==> src/rtl/stream_skid_buf.sv <==
// ---------------------------------------------------------------------------
// stream_skid_buf
//   Two-entry, first-in-first-out register buffer. The head register drives
//   the stream data directly, so the output is always a registered value.
//
// Ports
//   clk          clock, all state updates on posedge
//   rst          synchronous active-high reset, empties the buffer
//   push_i       write push_data_i at the tail this cycle
//   push_data_i  word to write
//   pop_i        drop the head word this cycle (only legal when valid_o)
//   head_o       oldest buffered word
//   valid_o      at least one word is buffered
//   held_o       occupancy, 0..2
// ---------------------------------------------------------------------------
module stream_skid_buf #(
    parameter int WIDTH = 8
) (
    input  logic             clk,
    input  logic             rst,
    input  logic             push_i,
    input  logic [WIDTH-1:0] push_data_i,
    input  logic             pop_i,
    output logic [WIDTH-1:0] head_o,
    output logic             valid_o,
    output logic [1:0]       held_o
);

    logic [WIDTH-1:0] head_q, head_d;
    logic [WIDTH-1:0] tail_q, tail_d;
    logic [1:0]       held_q, held_d;

    always_comb begin
        head_d = head_q;
        tail_d = tail_q;
        held_d = held_q;
        unique case ({push_i, pop_i})
            2'b10: begin
                if (held_q == 2'd0) head_d = push_data_i;
                else                tail_d = push_data_i;
                held_d = held_q + 2'd1;
            end
            2'b01: begin
                head_d = tail_q;
                held_d = held_q - 2'd1;
            end
            2'b11: begin
                // Occupancy is unchanged; the new word lands behind whatever
                // remains after the head leaves.
                if (held_q == 2'd2) begin
                    head_d = tail_q;
                    tail_d = push_data_i;
                end else begin
                    head_d = push_data_i;
                end
            end
            default: ;
        endcase
    end

    always_ff @(posedge clk) begin
        if (rst) begin
            head_q <= '0;
            tail_q <= '0;
            held_q <= 2'd0;
        end else begin
            head_q <= head_d;
            tail_q <= tail_d;
            held_q <= held_d;
        end
    end

    assign head_o  = head_q;
    assign valid_o = (held_q != 2'd0);
    assign held_o  = held_q;

endmodule

==> src/rtl/fifo_stream_reader.sv <==
// ---------------------------------------------------------------------------
// fifo_stream_reader
//   Drains a synchronous FIFO (registered read data, one cycle latency) and
//   presents the words as a valid/ready stream with a per-frame last marker.
//   A 2-entry output buffer plus one in-flight read slot covers the read
//   latency, so the stream runs at one word per cycle when unstalled.
//
// Ports
//   clk         clock
//   rst         synchronous active-high reset
//   fifo_data   FIFO data_out, valid the cycle after a read strobe
//   fifo_empty  FIFO empty flag
//   fifo_rd_en  FIFO read strobe (combinational)
//   m_data      stream data (buffer head)
//   m_valid     stream word available
//   m_ready     downstream accepts this cycle
//   m_last      head word is the last beat of its frame
//   frame_cnt   completed frames, wraps 255 -> 0
// ---------------------------------------------------------------------------
module fifo_stream_reader #(
    parameter int WIDTH     = 8,
    parameter int FRAME_LEN = 4
) (
    input  logic             clk,
    input  logic             rst,
    input  logic [WIDTH-1:0] fifo_data,
    input  logic             fifo_empty,
    output logic             fifo_rd_en,
    output logic [WIDTH-1:0] m_data,
    output logic             m_valid,
    input  logic             m_ready,
    output logic             m_last,
    output logic [7:0]       frame_cnt
);

    localparam logic [7:0] LAST_BEAT = 8'(FRAME_LEN - 1);

    logic       inflight_q;
    logic [7:0] beat_q, beat_d;
    logic [7:0] frame_cnt_q, frame_cnt_d;
    logic [1:0] held;
    logic       pop, push;
    logic [2:0] occ;

    assign pop  = m_valid & m_ready;
    // A read whose return cycle shows empty is treated as failed and dropped.
    assign push = inflight_q & ~fifo_empty;

    // Credit check: buffered + in-flight words, counting a same-cycle pop as
    // already gone. Keeping this below 2 means the buffer can never overflow;
    // the pop term is what allows back-to-back reads at full rate.
    assign occ        = {1'b0, held} + {2'b00, inflight_q} - {2'b00, pop};
    assign fifo_rd_en = ~rst & ~fifo_empty & (occ < 3'd2);

    stream_skid_buf #(.WIDTH(WIDTH)) u_buf (
        .clk         (clk),
        .rst         (rst),
        .push_i      (push),
        .push_data_i (fifo_data),
        .pop_i       (pop),
        .head_o      (m_data),
        .valid_o     (m_valid),
        .held_o      (held)
    );

    // Gated by m_valid so the flag is low when nothing is presented
    // (including after reset with FRAME_LEN=1).
    assign m_last = m_valid & (beat_q == LAST_BEAT);

    always_comb begin
        beat_d      = beat_q;
        frame_cnt_d = frame_cnt_q;
        if (pop) begin
            if (m_last) begin
                beat_d      = 8'd0;
                frame_cnt_d = frame_cnt_q + 8'd1;
            end else begin
                beat_d = beat_q + 8'd1;
            end
        end
    end

    always_ff @(posedge clk) begin
        if (rst) begin
            inflight_q  <= 1'b0;
            beat_q      <= 8'd0;
            frame_cnt_q <= 8'd0;
        end else begin
            inflight_q  <= fifo_rd_en;
            beat_q      <= beat_d;
            frame_cnt_q <= frame_cnt_d;
        end
    end

    assign frame_cnt = frame_cnt_q;

endmodule

==> config.mk <==
export PLATFORM = ihp-sg13g2
export DESIGN_NAME = fifo_stream_reader
export DESIGN_NICKNAME = d
export VERILOG_FILES = /design/src/rtl/stream_skid_buf.sv /design/src/rtl/fifo_stream_reader.sv
export SDC_FILE = /design/constraint.sdc
export NUM_CORES = 1
export LEC_CHECK = 0
export ABC_AREA = 1
export BUFFER_PORTS_ARGS = -buffer_cell sg13g2_buf_2
export CORE_ASPECT_RATIO = 0.9
export CORE_MARGIN = 20
export CORE_UTILIZATION = 50
export DETAILED_ROUTE_END_ITERATION = 16
export PLACE_DENSITY_LB_ADDON = 0.2
export SLEW_MARGIN = 20
export SYNTH_ARGS = -nofsm -noshare
export SYNTH_HDL_FRONTEND = slang
export SYNTH_SLANG_ARGS = --single-unit
==> constraint.sdc <==
create_clock -name clk -period 3.4 [get_ports clk]
set_clock_uncertainty 0.15 [all_clocks]
set_input_delay 0.51 -clock clk [delete_from_list [all_inputs] [get_ports clk]]
set_output_delay 0.51 -clock clk [all_outputs]
set_load 0.1 [all_outputs]
# Yosys cells after proc, flatten, opt, wreduce, memory -nomap -nowiden
# Cells that the tools add are included.
# classes
addsub	6
n_lt_le_gt_ge	1
n_eq_ne	8
mux	8
bitwise_logic	7
n_reduce_logical	8
# op_table
op	count
8-bit two-way mux	5
8-bit one-hot mux with 3 select lines	1
8-bit by 1-bit adder with 8-bit output, second input constant	2
8-bit one-hot mux with 2 select lines	1
8-bit by 2-bit equality test with 1-bit output, second input constant	1
2-bit equality test, second input constant	3
2-bit nonzero test	3
1-bit AND	5
2-bit by 1-bit != test with 1-bit output, second input constant	2
2-bit one-hot mux with 2 select lines	1
2-bit AND reduction	2
2-bit by 1-bit adder with 3-bit output	1
3-bit by 2-bit less-than comparator with 1-bit output, second input constant	1
3-bit AND reduction	1
3-bit nonzero test	1
3-bit by 1-bit subtractor with 3-bit output	1
2-bit by 1-bit adder with 2-bit output, second input constant	1
2-bit by 1-bit equality test with 1-bit output, second input constant	1
2-bit zero test	1
2-bit != test, second input constant	1
1-bit inverter	2
2-bit by 1-bit subtractor with 2-bit output, second input constant	1
# totals
reg_bits	35
input_bits	12
wordCells	44

# Logic depth before layout (Yosys ltp)
# Gate-level depths: netlist (run 1).
# depth
depth_word	5
mapped_depth	9
mapped_depth_nobuf	9

# Modules after synthesis
# From an unflattened synthesis (run 1), not the netlist that was laid out.
# unflattened
cells_unflattened	240
area_unflattened_um2	3402.0
# by_module_without_submodules
mod	n_inst	cells_each	area_each_um2	seq_area_each_um2
stream_skid_buf	1	131	1812.6	881.8
fifo_stream_reader	1	109	1589.4	832.8

# Worst setup path after synthesis (run 1)
# OpenSTA, ideal clock, no wires.
# synth_timing
path_type	input-to-output
from	input port m_ready
to	output port fifo_rd_en
t_arrival_ps	2034
path_slack_ps	706
path_stages	4
path_buffers	0
cell_sequence	nor2b_2 inv_1 a21oi_1 nor4_1
# synth_via
elab_chain_cells	4
# synth_lines
element	line_no	text
from (decl)	fifo_stream_reader.sv:31	input logic m_ready,
1-bit AND	fifo_stream_reader.sv:45	assign pop = m_valid & m_ready;
3-bit by 1-bit subtractor with 3-bit output	fifo_stream_reader.sv:52	assign occ = {1'b0, held} + {2'b00, inflight_q} - {2'b00, pop};
3-bit by 2-bit less-than comparator with 1-bit output	fifo_stream_reader.sv:53	assign fifo_rd_en = ~rst & ~fifo_empty & (occ < 3'd2);
1-bit AND	fifo_stream_reader.sv:53	
to (decl)	fifo_stream_reader.sv:28	output logic fifo_rd_en,
# Every way passes these cells.

# Worst setup path in the final report (run 1)
# Same ends and word-level chain as after synthesis.

==> reports/results.ini, run 1 <==
[outcome]
status=complete, no violations

[setup_path]
start_of_the_worst_register_to_register_path=u_buf.held_o[0]
critPathKind=input pin to output pin
crit_required_ns=2.74
cp-startpoint=m_ready
timing.critical_path.fanout_max=7
cp.arrival_ns=1.31
endpoint_kind=output pin
startpoint_type=input pin

[yosys]
post_synth_num_cell_types=23
postSynthAreaPerCell_sq_um=15.4
yosys_warn_count=1
synth_top_area_cell=dfrbpq_1
seq_area_frac_synth=0.554
synth.cells.most_frequent=35 x dfrbpq_1, 30 x a21oi_1, 29 x inv_1
yosysMostFrequentCell=dfrbpq_1
synth_top_cells_by_area=dfrbpq_1 55%, a21oi_1 8.8%, nor2_1 6.1%
main_synth_ff_type=dfrbpq_1
synth_area_sq_um=3090
post_synth_inst_count=201
yosys_register_bits=35
synth_top_cell_area_share=0.554

[timing]
timing.final.setup_violations=0
finalSetupTns_ns=0
grt_setup_unrepaired=false
drv_fanout=0
timing.final.crit_period_ns=1.97
finalWorstSetupSlack_ns=1.43
final-max-slew-violation-count=0
worst_slew_pin_slew_ns=0.217
post-route-period-util=0.579
slew-limit-headroom=0.914
max_clock_freq_ghz=0.508
finalHoldViolations=0

[routing]
postRouteWirelength_um=5170
route.vias.total=1415
drt_drc_violations_left=0
initialDrtViolationCount=40
first_pass_iters=4
via_per_inst=5.02
wl_per_cell_um=18.3
ant_nets=0

[global_routing]
wire_length_of_the_first_global_routing_pass_um=8500
globalRouteOverflowTotal=0
via_count_of_the_first_global_routing_pass=1496
globalRouteTotalUtil=0.0557
antenna_violations_before_repair=0
grt_max_degree=9

[flow_run]
cap_viol_max_count=0

[power]
power-per-cell-area_nw_per_um2=233
netSwitchingFraction=0.205
leakage_nw=147
power.clock.fraction=0.226
sequentialPowerShare=0.661
worst_ir_drop_vdd_mv=1.67
power_uw=881
intPower_uw=701
comb_power_share=0.112
power_switching_uw=180

[cts]
clockRootBuffer=buf_4
clock_tree_sinks=35
cts_max_level=3
clockBufferDepth=2
clk_latency_ns=0.23
postCtsSetupBuffers=0
hold_fix_buffer_count_after_cts=0
clk_pin_slew_ns=0.04
cts_resized=0
tritoncts=built
cts-buffers-inserted=9

[placement]
hpwl_um=4090
pre_cts_slack_ns=1.43
placement.io_buffers=30
globalplace.congestion=0.495

[floorplanning]
start_util=0.522
dieArea_sq_um=14100
dieWidth_um=123
core_area_sq_um=5930
num_io_pins=31
tap-cell-count=0
core.rowCount=19
die_h_um=115

[cells_and_area]
syn2layout_area_growth_pct=22.4
diodes=0
layout.nets=291
share_of_post_route_cells_with_drive_strength_above_1=0.177

[worst_hold_path]
hold_path.startpoint=u_buf.tail_q[7]
holdCritPathClass=flip-flop to flip-flop

## state kept, by name (all words and copies together), names as in the netlist
signal / flops
beat_q: 8
frame_cnt: 8
inflight_q: 1
u_buf.head_o: 8
u_buf.held_o: 2
u_buf.tail_q: 8
## metrics by stage
stage               utilization  cells  cell area (sq um)  hold WS, ns
global route              0.639    282               3790        0.158
floorplan                     -    235               3340        0.116
global placement          0.612    268               3630        0.131
CTS                       0.639    282               3790        0.148
detailed placement        0.612    268               3630        0.136
finish                    0.639    282               3790        0.143
## final cells by class
type | instances | area (sq um)
multi-input combinational | 129 | 1160
inverter | 29 | 158
tie | 35 | 254
fill | 321 | 2140
clock inverter | 5 | 27.2
timing repair buffer | 40 | 345
sequential | 35 | 1710
clock buffer | 9 | 131
## power groups by stage
stage | clock network [mW] | registers (mW) | logic, mW
5_1_grt | 0.225 | 0.584 | 0.107
2_1_floorplan | 0 | 0.622 | 0.0414
6_report | 0.199 | 0.583 | 0.0989
3_5_place_dp | 0 | 0.590 | 0.0985
3_3_place_gp | 0 | 0.589 | 0.0977
4_1_cts | 0.207 | 0.583 | 0.0992
## per-layer routing
layer,global-route usage,vias to the layer above,wire length (um)
Metal5,0,-,0
Metal4,0,0,5
Metal3,0.0934,4,2360
Metal2,0.136,599,2810
Metal1,-,812,-
## final timing paths
check,endpoint,slack (ns),depth (start not counted)
setup / recovery,fifo_rd_en,1.43,6
hold / removal,u_buf.tail_q[7],0.14,2
setup reg to reg,frame_cnt[7],2.03,7
hold reg to reg,u_buf.tail_q[7],0.14,2
## worst max-delay path, cell delays in order
cell and delay, ns:
buf_2 0.07, nor2b_2 0.12, inv_1 0.12, a21oi_1 0.11
nor4_1 0.12, buf_2 0.25
## kinds of logic after synthesis
kind of cell	after synthesis	synth area share
xor+xnor	1	0.00469
buf+inv	36	0.0692
other cells	1	0.00235
simple gates	79	0.223
compound gates	49	0.146
flops	35	0.554
## cells in the final DEF, fill, tap and decap left out, types with 2 or more instances in the layout
master,count
buf_1,10
nand2_2,2
a21oi_1,30
nor4_1,3
inv_1,34
nor2_2,3
o21ai_1,17
nor3_2,2
nor2_1,26
nand3_1,6
buf_4,9
nor2b_2,3
nand2_1,15
nor3_1,12
dfrbpq_1,35
nor2b_1,3
tiehi,35
buf_2,30
nand4_1,2
Note: power is estimated with default switching activity, not from simulation.
==> run 2, diff against run 1 <==
- clock period: 3.4 -> 1.9 ns (I/O delays scaled with it)
==> reports/results.ini, run 2 (same netlist as run 1, synthesis figures left out) <==
[timing]
timing.final.crit_period_ns=1.67
worst_slew_pin_slew_ns=0.215
grt_setup_unrepaired=false
max_clock_freq_ghz=0.600
slew-limit-headroom=0.914
finalHoldViolations=0
timing.hold.ws_ns=0.0702
final-max-slew-violation-count=0
timing.final.setup_violations=0
post-route-period-util=0.877
finalSetupTns_ns=0
drv_fanout=0

[floorplanning]
num_io_pins=31
dieWidth_um=123
die_h_um=115
core_area_sq_um=5930
tap-cell-count=0
core.rowCount=19
start_util=0.522
dieArea_sq_um=14100

[cts]
clk_pin_slew_ns=0.04
postCtsSetupBuffers=0
cts-buffers-inserted=9
cts_max_level=3
cts_resized=0
tritoncts=built
clk_latency_ns=0.22
clockBufferDepth=2
clockRootBuffer=buf_4
clock_tree_sinks=35
hold_fix_buffer_count_after_cts=0

[global_routing]
globalRouteTotalUtil=0.0542
wire_length_of_the_first_global_routing_pass_um=8290
antenna_violations_before_repair=0
grt_max_degree=9
via_count_of_the_first_global_routing_pass=1472
globalRouteOverflowTotal=0

[routing]
wl_per_cell_um=18.5
via_per_inst=5.10
ant_nets=0
initialDrtViolationCount=38
drt_drc_violations_left=0
first_pass_iters=4
postRouteWirelength_um=5210
route.vias.total=1437

[power]
sequentialPowerShare=0.663
leakage_nw=146
power-per-cell-area_nw_per_um2=414
comb_power_share=0.113
intPower_mw=1.25
netSwitchingFraction=0.203
worst_ir_drop_vdd_mv=4.32
power.clock.fraction=0.224
power_switching_uw=320

[setup_path]
endpoint_kind=output pin
crit_required_ns=1.46
startpoint_type=flip-flop
timing.critical_path.fanout_max=7
cp-startpoint=u_buf.held_o[0]
critPathKind=flip-flop to output pin
start_of_the_worst_register_to_register_path=u_buf.held_o[0]
cp.arrival_ns=1.23

[placement]
placement.io_buffers=30
numPlacedInstances=268
hpwl_um=4160
placed_area_sq_um=3640
globalplace.congestion=0.495

[worst_hold_path]
hold_path.startpoint=rst
holdCritPathClass=input pin to flip-flop

[cells_and_area]
post-route-cell-area_sq_um=3800
diodes=0
layout.nets=291
final_cell_count_no_fill=282
final_cell_mix=35 x dfrbpq_1, 35 x tiehi, 34 x inv_1
share_of_post_route_cells_with_drive_strength_above_1=0.181
syn2layout_area_growth_pct=22.8
final.fill_count=321

[outcome]
status=complete, no violations

[flow_run]
cap_viol_max_count=0

-- run 2: cell count changes in the layout (fill, tap and decap cells not counted) --
cell,before,now
nor4_1,3,2
nor4_2,0,1
-- run 2: routing by layer --
layer	up-vias	global-route usage	routed length (um)
Metal1	815	-	-
Metal4	0	0	95
Metal5	-	0	0
Metal3	23	0.0902	2340
Metal2	599	0.133	2770
-- run 2: stage by stage --
stage               power [mW]  setup WS, ns  utilization
floorplan                 1.19         0.114            -
global placement          1.23         0.430        0.614
detailed placement        1.23         0.403        0.614
CTS                       1.59         0.227        0.640
global route              1.63         0.112        0.640
finish                    1.57         0.233        0.640
-- run 2: worst paths after layout --
kind | endpoint | slack, ns | cells past startpoint
setup reg to reg | u_buf.head_o[1] | 0.51 | 7
setup / recovery | fifo_rd_en | 0.23 | 6
hold / removal | beat_q[3] | 0.07 | 2
hold reg to reg | u_buf.tail_q[5] | 0.14 | 2
-- run 2: cell type report --
cell class,count,area [sq um],area share
clock buffers,9,131,0.0344
clock inverters,5,27.2,0.00717
inverters,29,158,0.0416
multi-input cells,129,1170,0.308
flip-flops and latches,35,1710,0.452
tie cells,35,254,0.0669
repair buffers,40,345,0.0908
-- run 2: power groups by stage --
stage                     logic (mW)  clock network (mW)  registers (mW)
after floorplan               0.0746                   0            1.11
final                          0.178               0.353            1.04
after global routing           0.192               0.394            1.04
after detailed placement       0.178                   0            1.05
after CTS                      0.179               0.365            1.04
after global placement         0.176                   0            1.05
-- run 2: critical path, stage by stage (launching register included) --
cell and delay (ns):
dfrbpq_1 0.23, nor2_2 0.12, nor2b_2 0.10, inv_1 0.11, a21oi_1 0.11, nor4_2 0.10, buf_2 0.24
==> run 3, diff against run 2 <==
- ABC_AREA: 1 -> not set
==> reports/results.ini, run 3 <==
[setup_path]
cp.arrival_ns=1.11
crit_required_ns=1.46
ff2ff_setup_slack_ns=0.45
endpoint_kind=output pin
critPathKind=flip-flop to output pin
timing.critical_path.fanout_max=8
startpoint_type=flip-flop

[timing]
finalSetupTns_ns=0
timing.final.crit_period_ns=1.55
slew-limit-headroom=0.852
timing.hold.ws_ns=0.0694
timing.final.setup_violations=0
finalHoldViolations=0
worst_slew_pin_slew_ns=0.372
post-route-period-util=0.814
grt_setup_unrepaired=false
drv_fanout=0
final-max-slew-violation-count=0
max_clock_freq_ghz=0.647
finalWorstSetupSlack_ns=0.354

[worst_hold_path]
holdCritPathClass=input pin to flip-flop

[floorplanning]
tap-cell-count=0
core.rowCount=19
die_h_um=118
dieWidth_um=126
num_io_pins=31
start_util=0.544
core_area_sq_um=6170
dieArea_sq_um=14900

[yosys]
synth_top_cells_by_area=dfrbpq_1 51%, mux2_1 5.4%, nor2_1 4.1%
synth_top_cell_area_share=0.511
yosys_register_bits=35
postSynthAreaPerCell_sq_um=17.4
synth_top_area_cell=dfrbpq_1
seq_area_frac_synth=0.511
synth.cells.most_frequent=35 x dfrbpq_1, 19 x nor2_1, 14 x nor3_1
post_synth_inst_count=193
main_synth_ff_type=dfrbpq_1
post_synth_num_cell_types=29
synth_area_sq_um=3350
yosys_warn_count=1
yosysMostFrequentCell=dfrbpq_1

[routing]
ant_nets=0
postRouteWirelength_um=5500
initialDrtViolationCount=51
first_pass_iters=4
route.vias.total=1492
drt_drc_violations_left=0
via_per_inst=5.51
wl_per_cell_um=20.3

[cells_and_area]
final_util=0.654
syn2layout_area_growth_pct=20.3
diodes=0
post-route-cell-area_sq_um=4040
share_of_post_route_cells_with_drive_strength_above_1=0.159
layout.nets=280
final_cell_mix=35 x dfrbpq_1, 35 x tiehi, 30 x buf_2
final_cell_count_no_fill=271

[global_routing]
grt_max_degree=9
globalRouteTotalUtil=0.0543
globalRouteOverflowTotal=0
via_count_of_the_first_global_routing_pass=1591
antenna_violations_before_repair=0
wire_length_of_the_first_global_routing_pass_um=8940

[cts]
postCtsSetupBuffers=0
clockBufferDepth=2
tritoncts=built
cts_resized=0
clk_pin_slew_ns=0.04
clockRootBuffer=buf_4
clk_latency_ns=0.22
hold_fix_buffer_count_after_cts=0
clock_tree_sinks=35
cts-buffers-inserted=9
cts_max_level=3

[power]
leakage_nw=145
power_mw=1.49
power-per-cell-area_nw_per_um2=369
worst_ir_drop_vdd_mv=3.18

[placement]
globalplace.congestion=0.486
pre_cts_slack_ns=0.445
hpwl_um=4160
numPlacedInstances=257
placed_area_sq_um=3880
placement.io_buffers=30

[flow_run]
cap_viol_max_count=0

[outcome]
status=complete, no violations

==> run 3: cell types whose count changed in the layout (fill, tap and decap cells not counted), moves of 7 or more <==
cell     delta
nor2_1      -7
mux2_1     +10
inv_1      -23
and4_1      +7
nor2b_1     +7
nand2_1     -8
xnor2_1     +7
a21oi_1    -19
==> run 3: power by group <==
| part | internal [mW] | switching, mW |
|---|---|---|
| Clock | 0.181 | 0.172 |
| Sequential | 1.01 | 0.00616 |
| Combinational | 0.0302 | 0.0876 |
| Total | 1.23 | 0.265 |
==> run 3: layout make-up <==
cell class	count	area [sq um]
clock buffer	9	131
clock inverter	5	27.2
fill	333	2140
inverter	6	32.7
multi-input combinational	138	1510
sequential	35	1710
tie	35	254
timing repair buffer	43	367
==> run 3: metal layers <==
metal | vias up | global-route usage | wire, um
Metal1 | 833 | - | -
Metal4 | 0 | 0 | 59
Metal2 | 644 | 0.129 | 2770
Metal3 | 15 | 0.0924 | 2670
Metal5 | - | 0 | 0
==> run 3: kinds of logic (layout without fill, tap and decap cells) <==
family                 after synthesis  count (layout)  share of synthesized area
AO/OA/AOI/OAI                       30              30                     0.0930
XOR/XNOR                            10              10                     0.0433
buffers and inverters               19              63                     0.0411
flip-flops                          35              35                      0.511
multiplexers                        10              10                     0.0541
other                                1              35                    0.00216
AND/OR/NAND/NOR                     88              88                      0.255
==> run 3: worst paths after layout <==
check	from	endpoint	depth (start not counted)
min	rst	u_buf.head_o[6]	2
max	beat_q[0]	m_last	4
max reg2reg	beat_q[2]	frame_cnt[3]	5
min reg2reg	u_buf.head_o[2]	u_buf.head_o[2]	2
==> run 3: critical path, cell delays in order (launching register included) <==
cell and delay, ns:
dfrbpq_1 0.22, nand2_1 0.20, nand2b_1 0.16, nor3_2 0.08, buf_2 0.23
